$ cat src/rtl/pwm_breathe_multi.sv
// pwm_breathe_multi: multi-channel breathing LED driver with shared PWM carrier and triangle phase sweep
// Optional GAMMA_EN macro squares the latched duty for a perceptually smoother ramp.
module pwm_breathe_multi #(
  parameter int CH           = 4,
  parameter int CW           = 8,
  parameter int PERIOD       = 30,
  parameter int STEP_DIV     = 300,
  parameter int PHASE_SPREAD = 1
) (
  input  logic          clk,
  input  logic          rst,
  input  logic          en,
  input  logic          hold,
  output logic [CH-1:0] led,
  output logic          period_tick,
  output logic [CW:0]   phase
);
  localparam int DW = STEP_DIV > 1 ? $clog2(STEP_DIV) : 1;
  localparam int W2 = 2*CW+2;
  localparam logic [CW:0]   L_PER = (CW+1)'(PERIOD);
  localparam logic [CW:0]   L_P2W = (CW+1)'(2*PERIOD);
  localparam logic [CW+1:0] L_P2  = (CW+2)'(2*PERIOD);
  logic [CW-1:0] r_cnt;
  logic [DW-1:0] r_div;
  logic [CW:0]   r_ph;
  logic          r_tick;
  logic          w_wrap, w_step;
  logic [CW:0]   w_ph_nx, w_src;
  always_comb begin
    w_wrap  = en && r_cnt == CW'(PERIOD-1);
    w_step  = w_wrap && !hold && r_div == DW'(STEP_DIV-1);
    w_ph_nx = w_step ? (r_ph == L_P2W - 1'b1 ? '0 : r_ph + 1'b1) : r_ph;
    w_src   = rst ? '0 : w_ph_nx;
  end
  always_ff @(posedge clk) begin
    if (rst) begin
      r_cnt  <= '0;
      r_div  <= '0;
      r_ph   <= '0;
      r_tick <= 1'b0;
    end else if (en) begin
      r_cnt  <= w_wrap ? '0 : r_cnt + 1'b1;
      r_tick <= w_wrap;
      if (w_wrap && !hold) r_div <= r_div == DW'(STEP_DIV-1) ? '0 : r_div + 1'b1;
      r_ph   <= w_ph_nx;
    end else begin
      r_tick <= 1'b0;
    end
  end
  for (genvar g = 0; g < CH; g++) begin : g_ch
    localparam logic [CW+1:0] OFS = PHASE_SPREAD != 0 ? (CW+2)'((g*2*PERIOD)/CH) : '0;
    logic [CW+1:0] w_s;
    logic [CW:0]   w_p, w_t, w_d;
    logic [CW:0]   r_duty;
    always_comb begin
      w_s = {1'b0, w_src} + OFS;
      w_p = w_s >= L_P2 ? (CW+1)'(w_s - L_P2) : w_s[CW:0];
      w_t = w_p <= L_PER ? w_p : L_P2W - w_p;
`ifdef GAMMA_EN
      w_d = (CW+1)'((W2'(w_t) * W2'(w_t)) / W2'(PERIOD));
`else
      w_d = w_t;
`endif
    end
    // duty only moves at reset or a carrier boundary, so every period is glitch-free
    always_ff @(posedge clk) begin
      if (rst || w_wrap) r_duty <= w_d;
    end
    assign led[g] = en & ({1'b0, r_cnt} < r_duty);
  end
  assign period_tick = r_tick;
  assign phase       = r_ph;
endmodule

$ cat config.mk
export PLATFORM = ihp-sg13g2
export DESIGN_NAME = pwm_breathe_multi
export DESIGN_NICKNAME = d
export VERILOG_FILES = /design/src/rtl/pwm_breathe_multi.sv
export SDC_FILE = /design/constraint.sdc
export NUM_CORES = 1
export LEC_CHECK = 0
export BUFFER_PORTS_ARGS = -buffer_cell sg13g2_buf_2
export CELL_PAD_IN_SITES_DETAIL_PLACEMENT = 1
export CELL_PAD_IN_SITES_GLOBAL_PLACEMENT = 2
export CORE_MARGIN = 24
export CORE_UTILIZATION = 41
export CTS_BUF_LIST = sg13g2_buf_4 sg13g2_buf_8 sg13g2_buf_16
export CTS_CLUSTER_DIAMETER = 150
export DETAILED_ROUTE_END_ITERATION = 8
export MAX_ROUTING_LAYER = Metal4
export PLACE_DENSITY = 0.8
export SETUP_SLACK_MARGIN = 0.02
export SKIP_CTS_REPAIR_TIMING = 1
export SLEW_MARGIN = 0
export SYNTH_ARGS = -nofsm -noshare
export SYNTH_HDL_FRONTEND = slang
export SYNTH_SLANG_ARGS = --single-unit
export TNS_END_PERCENT = 100
$ cat constraint.sdc
create_clock -name clk -period 3.2 [get_ports clk]
set_clock_uncertainty 0.1 [all_clocks]
set_input_delay 0.16 -clock clk [delete_from_list [all_inputs] [get_ports clk]]
set_output_delay 0.16 -clock clk [all_outputs]
set_load 0.01 [all_outputs]
* Yosys cells after proc, flatten, opt, wreduce, memory -nomap -nowiden
Cells that the tools add are included.
** Word-level totals
- Flip-flop bits (word level) :: 63
- Output and inout bits :: 14
- Word-level logic and storage cells :: 62
** Operators by class
- Eq/ne operators :: 3
- Add/subtract/negate cells :: 14
- Bitwise logic cells :: 5
- Mux-type cells :: 13
- Reductions and logical operators :: 7
- Magnitude comparators :: 12
** Operators by type and width (number)
- 9-bit two-way mux :: 12
- 9-bit by 5-bit <= comparator with 1-bit output, second input constant :: 4
- 8-bit by 9-bit < comparator with 1-bit output :: 4
- 6-bit by 9-bit subtractor with 9-bit output, first input constant :: 4
- 9-bit by 6-bit subtractor with 9-bit output, second input constant :: 4
- 10-bit by 6-bit >= comparator with 1-bit output, second input constant :: 3
- 9-bit by 1-bit adder with 9-bit output, second input constant :: 2
- 9-bit by 4-bit adder with 10-bit output, second input constant :: 1
- 9-bit by 5-bit adder with 10-bit output, second input constant :: 1
- 9-bit by 6-bit adder with 10-bit output, second input constant :: 1
- 9-bit by 6-bit == test with 1-bit output, second input constant :: 1
- 9-bit == test, second input constant :: 1
- 9-bit by 6-bit >= comparator with 1-bit output, second input constant :: 1
- 8-bit by 1-bit adder with 8-bit output, second input constant :: 1
- 8-bit by 5-bit == test with 1-bit output, second input constant :: 1
- 8-bit two-way mux :: 1
- 1-bit AND :: 4
- 1-bit logical AND :: 3
- 2-bit AND reduction :: 1
- 2-bit OR reduction :: 1
- 1-bit zero test :: 1
- 1-bit logical OR :: 1
- 1-bit NOT :: 1

* Longest topological paths before layout
Gate-level depths: netlist of run 1.
- Depth in word-level cells :: 11
- Gate-level depth with buffers :: 20
- Gate-level depth less buffers :: 13

* Worst setup path after synthesis of run 1
Ideal clock, no wire load.
- Kind :: reg-to-reg
- Start :: register r_cnt[7]
- End :: register g_ch[1].r_duty[1]
- Setup time :: 122 ps
- Arrival time :: 2249 ps
- Clock period less this slack :: 2471 ps
- Stages on the path, launching flop included :: 16
- Path slack :: 729 ps
- Buffers on the path :: 4
- Cell sequence :: dfrbpq_1 -> buf_4 -> nand2b_2 -> or4_1 -> buf_4 -> nor4_2 -> a221oi_1 -> or3_1 -> buf_2 -> a21oi_2 -> buf_8 -> nor3_1 -> mux2_1 -> nor4_2 -> mux2_1 -> mux2_1
** On the way
- Cells in the longest elaborated chain, start to end :: 11
- Elaborated cells between the ends (all ways) :: 14
** RTL lines
- from (decl) :: RTL line 23 : logic [CW-1:0] r_cnt;
- from (signal assigned) :: RTL line 42 : r_cnt <= w_wrap ? '0 : r_cnt + 1'b1;
- 8-bit by 5-bit == test with 1-bit output * :: RTL line 30 : w_wrap = en && r_cnt == CW'(PERIOD-1);
- 1-bit logical AND * :: RTL line 30
- 1-bit logical AND (2 in a row) :: RTL line 31 : w_step = w_wrap && !hold && r_div == DW'(STEP_DIV-1);
- 9-bit two-way mux :: RTL line 32 : w_ph_nx = w_step ? (r_ph == L_P2W - 1'b1 ? '0 : r_ph + 1'b1) : r_ph;
- 9-bit two-way mux :: RTL line 33 : w_src = rst ? '0 : w_ph_nx;
- 9-bit by 4-bit adder with 10-bit output :: RTL line 56 : w_s = {1'b0, w_src} + OFS;
- 9-bit by 6-bit subtractor with 9-bit output / 10-bit by 6-bit >= comparator with 1-bit output (equally long branches) :: RTL line 57 : w_p = w_s >= L_P2 ? (CW+1)'(w_s - L_P2) : w_s[CW:0];
- 9-bit two-way mux :: RTL line 57
- 6-bit by 9-bit subtractor with 9-bit output / 9-bit by 5-bit <= comparator with 1-bit output (equally long branches) :: RTL line 58 : w_t = w_p <= L_PER ? w_p : L_P2W - w_p;
- 9-bit two-way mux :: RTL line 58
- to (signal assigned) :: RTL line 67 : if (rst || w_wrap) r_duty <= w_d;
- to (decl) :: RTL line 54 : logic [CW:0] r_duty;
Mark *: on every way between the ends. The rest lies on a longest branch, timed or not.
A chain may end at the register's enable or synchronous reset.

* Worst setup path after layout of run 1
- Start :: register r_cnt[1]
- End :: register g_ch[2].r_duty[4]
** On the way
- Cells in the longest elaborated chain, start to end :: 11
- Elaborated cells between the ends (all ways) :: 14
** RTL lines (RTL line)
- 8-bit by 5-bit == test with 1-bit output * :: 30
- 1-bit logical AND * :: 30
- 1-bit logical AND (2 in a row) :: 31
- 9-bit two-way mux :: 32
- 9-bit two-way mux :: 33
- 9-bit by 5-bit adder with 10-bit output :: 56
- 9-bit by 6-bit subtractor with 9-bit output / 10-bit by 6-bit >= comparator with 1-bit output (equally long branches) :: 57
- 9-bit two-way mux :: 57
- 6-bit by 9-bit subtractor with 9-bit output / 9-bit by 5-bit <= comparator with 1-bit output (equally long branches) :: 58
- 9-bit two-way mux :: 58
- to (signal assigned) :: 67
- to (decl) :: 54
Marked as above.

==> flow_summary.ini, run 1 <==
[status]
status = complete, but fails checks
failing_checks = max-fanout violations

[place]
port-buffer-count = 17
hpwlAfterDp_mm = 22.51
preCtsSetupSlack_ps = 97.28
postPlaceCellArea_um2 = 10690
dp_cells = 870
routabilityCongestion = 0.6469

[floorplan]
placementRows = 41
floorplan.initialDensity = 0.4179
die_h_um = 205.9
die_area_um2 = 42410
io-pin-count = 18
core_area_um2 = 24470
die_width_um = 205.9
tapCellCount = 0

[power]
peakVddDrop_mv = 11.07
static_leakage_nw = 766.4
power.density_nw_per_um2 = 187.2

[cells_and_area]
post_layout_nonfiller_instances = 904
stdcell_area_um2 = 11600
ratio_of_cells_with_drive_above_1_in_the_final_layout = 0.06969
finish.net_count = 907
area_growth_syn_to_layout_pct = 13.46
antenna_cells_inserted = 0

[drt]
routed_wirelength_mm = 27.70
antenna_left = 0
dr_total_vias = 6045
avgRoutedWirePerCell_um = 30.64
vias_per_cell = 6.687
drt_first_iter_violations = 370
drt_first_pass_iters = 5
detail_route.drc_violations = 0

[critical_path]
worst-r2r-cell-count = 19
worst_r2r_startpoint = r_cnt[1]
ff2ff_setup_slack_ps = 180
timing.critical_path.from = r_cnt[1]
capturing_element_type_of_the_critical_path = register
critical_path_required_ps = 3270
timing_worst_setup_path_type = register to register
crit_path_start_kind = register
cp-endpoint = g_ch[2].r_duty[4]
critical_path.reg2reg.endpoint = g_ch[2].r_duty[4]
cp_data_arrival_time_ps = 3090
maximum_fanout_count_along_the_critical_path = 7

[timing]
timing.hold.ws_ps = 52.43
worstMarginPinSlew_ps = 413.0
final-max-slew-violation-count = 0
final.setup.worst_slack_ps = 179.1
timing.slew.headroom = 0.8353
fanout_violations = 1
finalCriticalPeriod_ps = 3021
timing_hold_violations_final = 0
timing.setup.tns_ps = 0
post-route-period-util = 0.9440
fmax_mhz = 331.0
setup_viol = 0

[logic_synthesis]
post_synth_mux_area_share = 0.03921
synth_sequential_area_ratio = 0.2922
yosys.area_share.simple = 0.3209
flops_latches_synth = 61
synth_area_per_cell_um2 = 12.87
synthesis.instances = 795
synth_warnings = 1
post_synth_xor_area_fraction = 0.06103
post_synthesis_compound_gate_area_fraction = 0.1977
dominant_combinational_cell_family_by_area_after_synthesis = simple AND/OR/NAND/NOR gates
syn-cell-area_um2 = 10230
synth.lib_cells_used.distinct = 40

[flow_run]
max_cap_viol_count = 0

[worst_hold_path]
hold_path.class = input port to register
min-delay-start = en
timing.hold.worst_path_depth = 4

[global_route]
gr-usage-all-layers = 0.1235
number_of_antenna_violations_at_the_first_check_in_global_routing = 0
grt_max_degree = 17
grt_first_pass_wirelength_mm = 42.88
grt_pass1_vias = 6207
grt_overflow = 0

[clocking]
ctsHtreeMaxLevel = 4
clock_tree.root_cell = sg13g2_buf_8
clk_latency_ps = 300
cts_max_path_buffers = 2
tritoncts_num_sinks = 61
cts_made_buffers = 17
cts_tree = done
clk_pin_slew_ps = 30
[worst max-delay path: stages (launching register included)]
cell and delay (ps):
sg13g2_dfrbpq_1 240, sg13g2_nand3b_1 140, sg13g2_buf_4 100, sg13g2_nor4_2 140
sg13g2_buf_2 130, sg13g2_buf_2 120, sg13g2_buf_1 130, sg13g2_nand3_1 170
sg13g2_nor2_2 170, sg13g2_o21ai_1 160, sg13g2_buf_1 110, sg13g2_inv_2 90
sg13g2_buf_1 180, sg13g2_nand2_1 80, sg13g2_a221oi_1 270, sg13g2_nor4_2 80
sg13g2_buf_2 120, sg13g2_a22oi_1 110, sg13g2_xor2_1 170, sg13g2_o21ai_1 70
[kinds of logic after synthesis]
family / count (synthesis)
compound gates: 196
other cells: 1
flops: 61
xor+xnor: 43
mux: 21
simple gates: 356
buf+inv: 117
[registers in the layout (all words and copies together) (netlist names)]
signal,count
r_cnt,8
period_tick,1
r_div,9
g_ch.r_duty,34
phase,9
[layout make-up]
cell class                      count  area [µm²]
Timing Repair Buffer              103       794.7
Sequential cell                    61        2988
Inverter                           43       250.4
Clock inverter                      3       16.33
Tie cell                           61       442.7
Fill cell                        1817       12870
Multi-Input combinational cell    616        6363
Clock buffer                       17       749.3
[through the flow]
stage | util | power (mW)
floorplan | - | 1.094
finish | 0.4742 | 2.172
CTS | 0.4680 | 2.189
global route | 0.4742 | 2.239
detailed placement | 0.4367 | 1.118
global placement | 0.4367 | 1.115
[layout by cell type (no fill, tap or decap), types with 30 or more instances in the layout]
| cell | count |
|---|---|
| sg13g2_a21oi_1 | 57 |
| sg13g2_buf_1 | 80 |
| sg13g2_dfrbpq_1 | 61 |
| sg13g2_inv_1 | 43 |
| sg13g2_nand2_1 | 61 |
| sg13g2_nor2_1 | 83 |
| sg13g2_nor3_1 | 37 |
| sg13g2_o21ai_1 | 78 |
| sg13g2_tiehi | 61 |
| sg13g2_xnor2_1 | 30 |
[power breakdown]
part           switching, mW  internal [mW]
Sequential           0.00945           1.03
Clock                  0.310          0.750
Combinational         0.0479         0.0211
[Yosys cell counts]
library cell / instances / area, µm²
sg13g2_mux2_1: 20 / 362.9
sg13g2_nor3_1: 39 / 353.8
sg13g2_tiehi: 1 / 7.258
sg13g2_nand4_1: 16 / 174.2
sg13g2_nor2b_1: 19 / 172.4
sg13g2_a21oi_1: 57 / 517.1
sg13g2_a21o_1: 12 / 152.4
sg13g2_inv_2: 1 / 7.258
sg13g2_xor2_1: 13 / 188.7
sg13g2_nor2_1: 85 / 616.9
sg13g2_buf_2: 18 / 163.3
sg13g2_inv_8: 1 / 18.14
sg13g2_nand3b_1: 9 / 114.3
sg13g2_o21ai_1: 78 / 707.6
sg13g2_buf_8: 2 / 47.17
sg13g2_inv_1: 41 / 223.2
sg13g2_nand3_1: 26 / 235.9
sg13g2_and4_1: 11 / 159.7
sg13g2_a21oi_2: 4 / 58.06
sg13g2_xnor2_1: 30 / 435.5
sg13g2_nand2_2: 1 / 10.89
sg13g2_nor2_2: 1 / 10.89
sg13g2_and2_1: 16 / 145.2
sg13g2_and3_2: 1 / 12.70
sg13g2_buf_4: 7 / 101.6
sg13g2_nor4_2: 6 / 130.6
sg13g2_or4_1: 5 / 72.58
sg13g2_and3_1: 11 / 139.7
sg13g2_nor3_2: 1 / 16.33
sg13g2_buf_1: 47 / 341.1
sg13g2_a22oi_1: 18 / 195.3
sg13g2_a221oi_1: 27 / 391.9
sg13g2_nand2_1: 61 / 442.7
sg13g2_nand2b_2: 1 / 14.52
sg13g2_nand2b_1: 19 / 172.4
sg13g2_dfrbpq_1: 61 / 2988
sg13g2_nor4_1: 8 / 87.09
sg13g2_or3_1: 5 / 63.50
sg13g2_mux4_1: 1 / 38.10
sg13g2_or2_1: 15 / 136.1
[worst min path at each step]
stage,end
6_report,r_cnt[1]
5_1_grt,r_cnt[1]
4_1_cts,r_cnt[1]
3_5_place_dp,g_ch[0].r_duty[3]
3_3_place_gp,g_ch[0].r_duty[3]
2_1_floorplan,g_ch[0].r_duty[3]
[layer usage]
metal | GRT usage | share of wire | wire length [µm] | vias to the layer above
Metal4 | 0.005861 | 0.058 | 1611 | 0
Metal5 | - | 0 | 0 | -
Metal1 | - | - | - | 2987
Metal2 | 0.2248 | 0.51 | 14240 | 2851
Metal3 | 0.1361 | 0.43 | 11850 | 207
(Power assumes the default switching activity.)
==> inputs of run 2 (changes only) <==
- CORE_MARGIN: 24 -> 22
==> run 2 against run 1 <==
Net effect: the flow still finishes with violations (max-fanout violations); sequential cell count did not move; global-route usage rose by 0.092 points; register-to-register slack improved by 110 ps; routed wire length fell by 1.7%; clock power barely moved.
==> flow_summary.ini, run 2 (synthesized netlist as in run 1, its figures left out) <==
[status]
status = complete, but fails checks
failing_checks = max-fanout violations

[critical_path]
capturing_element_type_of_the_critical_path = register
worst-r2r-cell-count = 14
critical_path.reg2reg.endpoint = g_ch[2].r_duty[3]
maximum_fanout_count_along_the_critical_path = 8
ff2ff_setup_slack_ps = 290
worst_r2r_startpoint = r_cnt[5]
timing_worst_setup_path_type = register to register
crit_path_start_kind = register
critical_path_required_ps = 3270
cp_data_arrival_time_ps = 2980

[timing]
timing.setup.tns_ps = 0
fanout_violations = 1
worstMarginPinSlew_ps = 390.9
setup_repair_after_global_routing_missed_its_margin = false
finalCriticalPeriod_ps = 2907
post-route-period-util = 0.9083
final-max-slew-violation-count = 0
timing_hold_violations_final = 0
setup_viol = 0
timing.slew.headroom = 0.8441
fmax_mhz = 344.1

[global_route]
grt_pass1_vias = 6100
grt_first_pass_wirelength_mm = 42.11
gr-usage-all-layers = 0.1244
grt_max_degree = 17
number_of_antenna_violations_at_the_first_check_in_global_routing = 0
grt_overflow = 0

[place]
hpwlAfterDp_mm = 22.31
routabilityCongestion = 0.6075
port-buffer-count = 17

[flow_run]
max_cap_viol_count = 0

[clocking]
clk_pin_slew_ps = 30
cts_tree = done
tritoncts_num_sinks = 61
cts_made_buffers = 17
clock_tree.root_cell = sg13g2_buf_8
cts_max_path_buffers = 2
ctsHtreeMaxLevel = 4
clk_latency_ps = 300

[drt]
dr_total_vias = 6058
antenna_left = 0
routed_wirelength_mm = 27.24
wl_metal3_mm = 11.40
detail_route.wirelength.metal2_mm = 14.54
avgRoutedWirePerCell_um = 30.34
drt_first_pass_iters = 4
vias_per_cell = 6.746
detail_route.drc_violations = 0
metal4WireLength_mm = 1.299
drt_first_iter_violations = 384

[worst_hold_path]
timing.hold.worst_endpoint = r_cnt[0]
hold_path.class = input port to register
timing.hold.worst_path_depth = 3
min-delay-start = en

[cells_and_area]
multi_input_comb_area_um2 = 6341
registers.top_by_ff_count = g_ch.r_duty
mostFrequentLayoutCell = sg13g2_nor2_1
fillerInstances = 1809
regArea_um2 = 2988
area_growth_syn_to_layout_pct = 12.93
largest_register_ff_count = 34
postLayoutCoreUtil = 0.4734
ratio_of_cells_with_drive_above_1_in_the_final_layout = 0.06347
antenna_cells_inserted = 0
finish.net_count = 901
final_cell_mix = sg13g2_nor2_1 (85), sg13g2_o21ai_1 (78), sg13g2_buf_1 (75)

[power]
p_int_mw = 1.804
peakVddDrop_mv = 3.376
total_power_mw = 2.157
power.switching_mw = 0.3523
power.density_nw_per_um2 = 186.8
sw_frac_of_total = 0.1633
pwr-share-comb = 0.032
power.share.clock = 0.485
power_frac_seq = 0.483
static_leakage_nw = 764.3

[floorplan]
die_width_um = 201.9
floorplan.initialDensity = 0.4192
die_h_um = 201.9
core_area_um2 = 24400
die_area_um2 = 40780
tapCellCount = 0
io-pin-count = 18
placementRows = 41
-- run 2: changes by cell type in the layout (fill, tap and decap cells not counted) --
cell and delta:
sg13g2_nor2_1 +2, sg13g2_inv_2 -1, sg13g2_buf_2 -2, sg13g2_buf_1 -5, sg13g2_inv_1 +1, sg13g2_nor3_1 +2, sg13g2_nor3_2 -2, sg13g2_nor2_2 -2
sg13g2_buf_8 +1
-- run 2: final cells by class --
cell class,count,area share
Multi-Input combinational cell,616,0.5490
Clock inverter,3,0.001414
Sequential cell,61,0.2587
Clock buffer,17,0.06488
Tie cell,61,0.03833
Inverter,43,0.02152
Timing Repair Buffer,97,0.06613
-- run 2: power groups by stage --
stage	registers [mW]	logic (mW)	clock network, mW
after floorplan	1.05	0.0479	0
after global placement	1.05	0.0658	0
after detailed placement	1.05	0.0675	0
after CTS	1.04	0.0681	1.07
after global routing	1.04	0.0785	1.11
final	1.04	0.0689	1.05
-- run 2: critical path, cell delays in order (launching register included) --
cell and delay (ps):
sg13g2_dfrbpq_1 220, sg13g2_or2_1 160, sg13g2_nor4_2 190, sg13g2_buf_8 130
sg13g2_buf_1 150, sg13g2_nand3_1 230, sg13g2_a221oi_1 250, sg13g2_buf_1 240
sg13g2_nand3b_1 170, sg13g2_buf_1 150, sg13g2_a21o_1 190, sg13g2_nand3b_1 230
sg13g2_a22oi_1 150, sg13g2_xor2_1 150, sg13g2_o21ai_1 60
-- run 2: through the flow --
| step | cell area, µm² | cells | worst slack (ps) | hold slack (ps) |
|---|---|---|---|---|
| finish | 11550 | 898 | 293.5 | 41.18 |
| global route | 11550 | 898 | 48.06 | 41.88 |
| CTS | 11420 | 885 | 139.3 | 4.509 |
| detailed placement | 10650 | 865 | 147.2 | 180.8 |
| global placement | 10650 | 865 | 185.2 | 179.4 |
| floorplan | 10660 | 855 | 729.2 | 162.4 |
-- run 2: worst max path at each step --
| stage | cells past startpoint | slack, ps | start | endpoint |
|---|---|---|---|---|
| 6_report | 14 | 290 | r_cnt[5] | g_ch[2].r_duty[3] |
| 5_1_grt | 14 | 50 | r_cnt[5] | g_ch[2].r_duty[3] |
| 4_1_cts | 13 | 140 | r_cnt[7] | g_ch[2].r_duty[3] |
| 3_5_place_dp | 14 | 150 | en | g_ch[2].r_duty[3] |
| 3_3_place_gp | 14 | 190 | en | g_ch[2].r_duty[3] |
| 2_1_floorplan | 15 | 730 | r_cnt[7] | g_ch[1].r_duty[1] |
-- run 2: routing by layer --
metal,global-route usage,part of all wire,vias to the layer above
Metal1,-,-,2970
Metal2,0.2372,0.53,2915
Metal3,0.1324,0.42,173
Metal4,0.001182,0.048,0
Metal5,-,0,-
==> inputs of run 3 (changes only) <==
- CORE_ASPECT_RATIO: not set -> 1.5
- CORE_UTILIZATION: 41 -> 35
- PLACE_DENSITY: 0.8 -> 0.7
==> run 3 against run 2 <==
Net effect: the flow still finishes with violations (max-fanout violations); via count grew 0.84%; die area grew 14%; sequential share of layout area is essentially flat; critical path depth shrank 3; fmax shrank 1.4%; clock power is essentially flat; utilization shrank 7.4 points; largest cell class unchanged; sequential power is essentially flat; clock-buffer cell count is the same; cell count grew 0.33%; first-iteration DRC count grew 0.26%; non-clock buffer count grew 3.
==> flow_summary.ini, run 3 (synthesized netlist as in run 1, its figures left out) <==
[timing]
worstMarginPinSlew_ps = 521.2
finalCriticalPeriod_ps = 2947
final-max-slew-violation-count = 0
fanout_violations = 1
fmax_mhz = 339.3
post-route-period-util = 0.9211
timing.setup.tns_ps = 0
timing.slew.headroom = 0.7921
timing_hold_violations_final = 0
setup_repair_after_global_routing_missed_its_margin = false
setup_viol = 0

[drt]
vias_per_cell = 6.780
detail_route.drc_violations = 0
antenna_left = 0
dr_total_vias = 6109
drt_first_pass_iters = 4
routed_wirelength_mm = 28.52
drt_first_iter_violations = 385
avgRoutedWirePerCell_um = 31.65

[place]
hpwlAfterDp_mm = 23.74
dp_cells = 875
routabilityCongestion = 0.5732
postPlaceCellArea_um2 = 10730
port-buffer-count = 17

[floorplan]
die_width_um = 183.6
die_area_um2 = 46510
die_h_um = 253.4
core_area_um2 = 28940
tapCellCount = 0
floorplan.initialDensity = 0.3534
io-pin-count = 18
placementRows = 55

[clocking]
clk_pin_slew_ps = 30
cts_tree = done
ctsHtreeMaxLevel = 4
clock_tree.root_cell = sg13g2_buf_8
cts_max_path_buffers = 2
cts_made_buffers = 17
clk_latency_ps = 290
tritoncts_num_sinks = 61

[cells_and_area]
fillerInstances = 2182
ratio_of_cells_with_drive_above_1_in_the_final_layout = 0.05993
mostFrequentLayoutCell = sg13g2_nor2_1
largest_register_ff_count = 34
registers.top_by_ff_count = g_ch.r_duty
stdcell_area_um2 = 11550
final_cell_mix = sg13g2_nor2_1 (85), sg13g2_buf_1 (80), sg13g2_o21ai_1 (78)
area_growth_syn_to_layout_pct = 12.95
finish.net_count = 904
antenna_cells_inserted = 0
post_layout_nonfiller_instances = 901

[power]
peakVddDrop_mv = 7.487
total_power_mw = 2.172
power.density_nw_per_um2 = 188.0
static_leakage_nw = 1045

[critical_path]
maximum_fanout_count_along_the_critical_path = 7
timing_worst_setup_path_type = register to register
capturing_element_type_of_the_critical_path = register
cp_data_arrival_time_ps = 3020
critical_path_required_ps = 3270
crit_path_start_kind = register

[global_route]
grt_max_degree = 17
metal2_usage = 0.2381
number_of_antenna_violations_at_the_first_check_in_global_routing = 0
gr-usage-all-layers = 0.1146
grt_pass1_vias = 5993
globalRoutemetal4Util = 0.005630
grt_first_pass_wirelength_mm = 42.90
grt_overflow = 0
grt_most_used_layer = Metal2
grt.metal3_usage = 0.1032

[flow_run]
max_cap_viol_count = 0

[worst_hold_path]
hold_path.class = input port to register

[status]
status = complete, but fails checks
failing_checks = max-fanout violations
## run 3: changes by cell type in the layout (fill, tap and decap cells not counted)
cell | previous run | this run
sg13g2_buf_4 | 1 | 0
sg13g2_buf_1 | 75 | 80
sg13g2_buf_2 | 20 | 19
sg13g2_nor4_2 | 7 | 6
sg13g2_nor4_1 | 7 | 8
## run 3: layout make-up
class,count,area (µm²),share of cell area
clock buffer,17,749.3,0.06487
clock inverter,3,16.33,0.001414
inverter,43,248.6,0.02152
multi-input combinational,616,6330,0.5480
sequential,61,2988,0.2587
tie,61,442.7,0.03832
timing repair buffer,100,776.6,0.06722
## run 3: per-stage QoR
step                      setup WS (ps)  hold WS [ps]  utilization
after floorplan                   729.2         162.4            -
after global routing              29.97         46.52       0.3992
after global placement            213.4         180.9       0.3707
final                             252.6         43.27       0.3992
after CTS                         79.51         29.15       0.3971
after detailed placement          95.29         182.0       0.3707
## run 3: worst max-delay path, cell delays in order (launching register included)
cell	delay, ps
sg13g2_dfrbpq_1	240
sg13g2_nor2b_1	200
sg13g2_and4_1	310
sg13g2_nand4_1	210
sg13g2_a221oi_1	430
sg13g2_nor2_2	220
sg13g2_o21ai_1	160
sg13g2_nand3b_1	210
sg13g2_nor4_2	370
sg13g2_a22oi_1	160
sg13g2_xor2_1	130
sg13g2_o21ai_1	90
## run 3: final timing paths
kind                                          end               from  slack, ps  cells past startpoint
worst min-delay path                     r_div[0]               hold         40                      4
worst max-delay path            g_ch[2].r_duty[4]           r_div[3]        250                     11
worst min register to register  g_ch[0].r_duty[3]  g_ch[0].r_duty[3]        190                      2
worst max register to register  g_ch[2].r_duty[4]           r_div[3]        250                     11
## run 3: power breakdown
part / switching (mW) / internal, mW
Sequential: 0.00729 / 1.03
Clock: 0.312 / 0.750
Combinational: 0.0481 / 0.0217
## run 3: metal layers
metal | wire length, µm | up-vias
Metal5 | 0 | -
Metal4 | 1998 | 0
Metal3 | 10120 | 247
Metal2 | 16400 | 2881
Metal1 | - | 2981
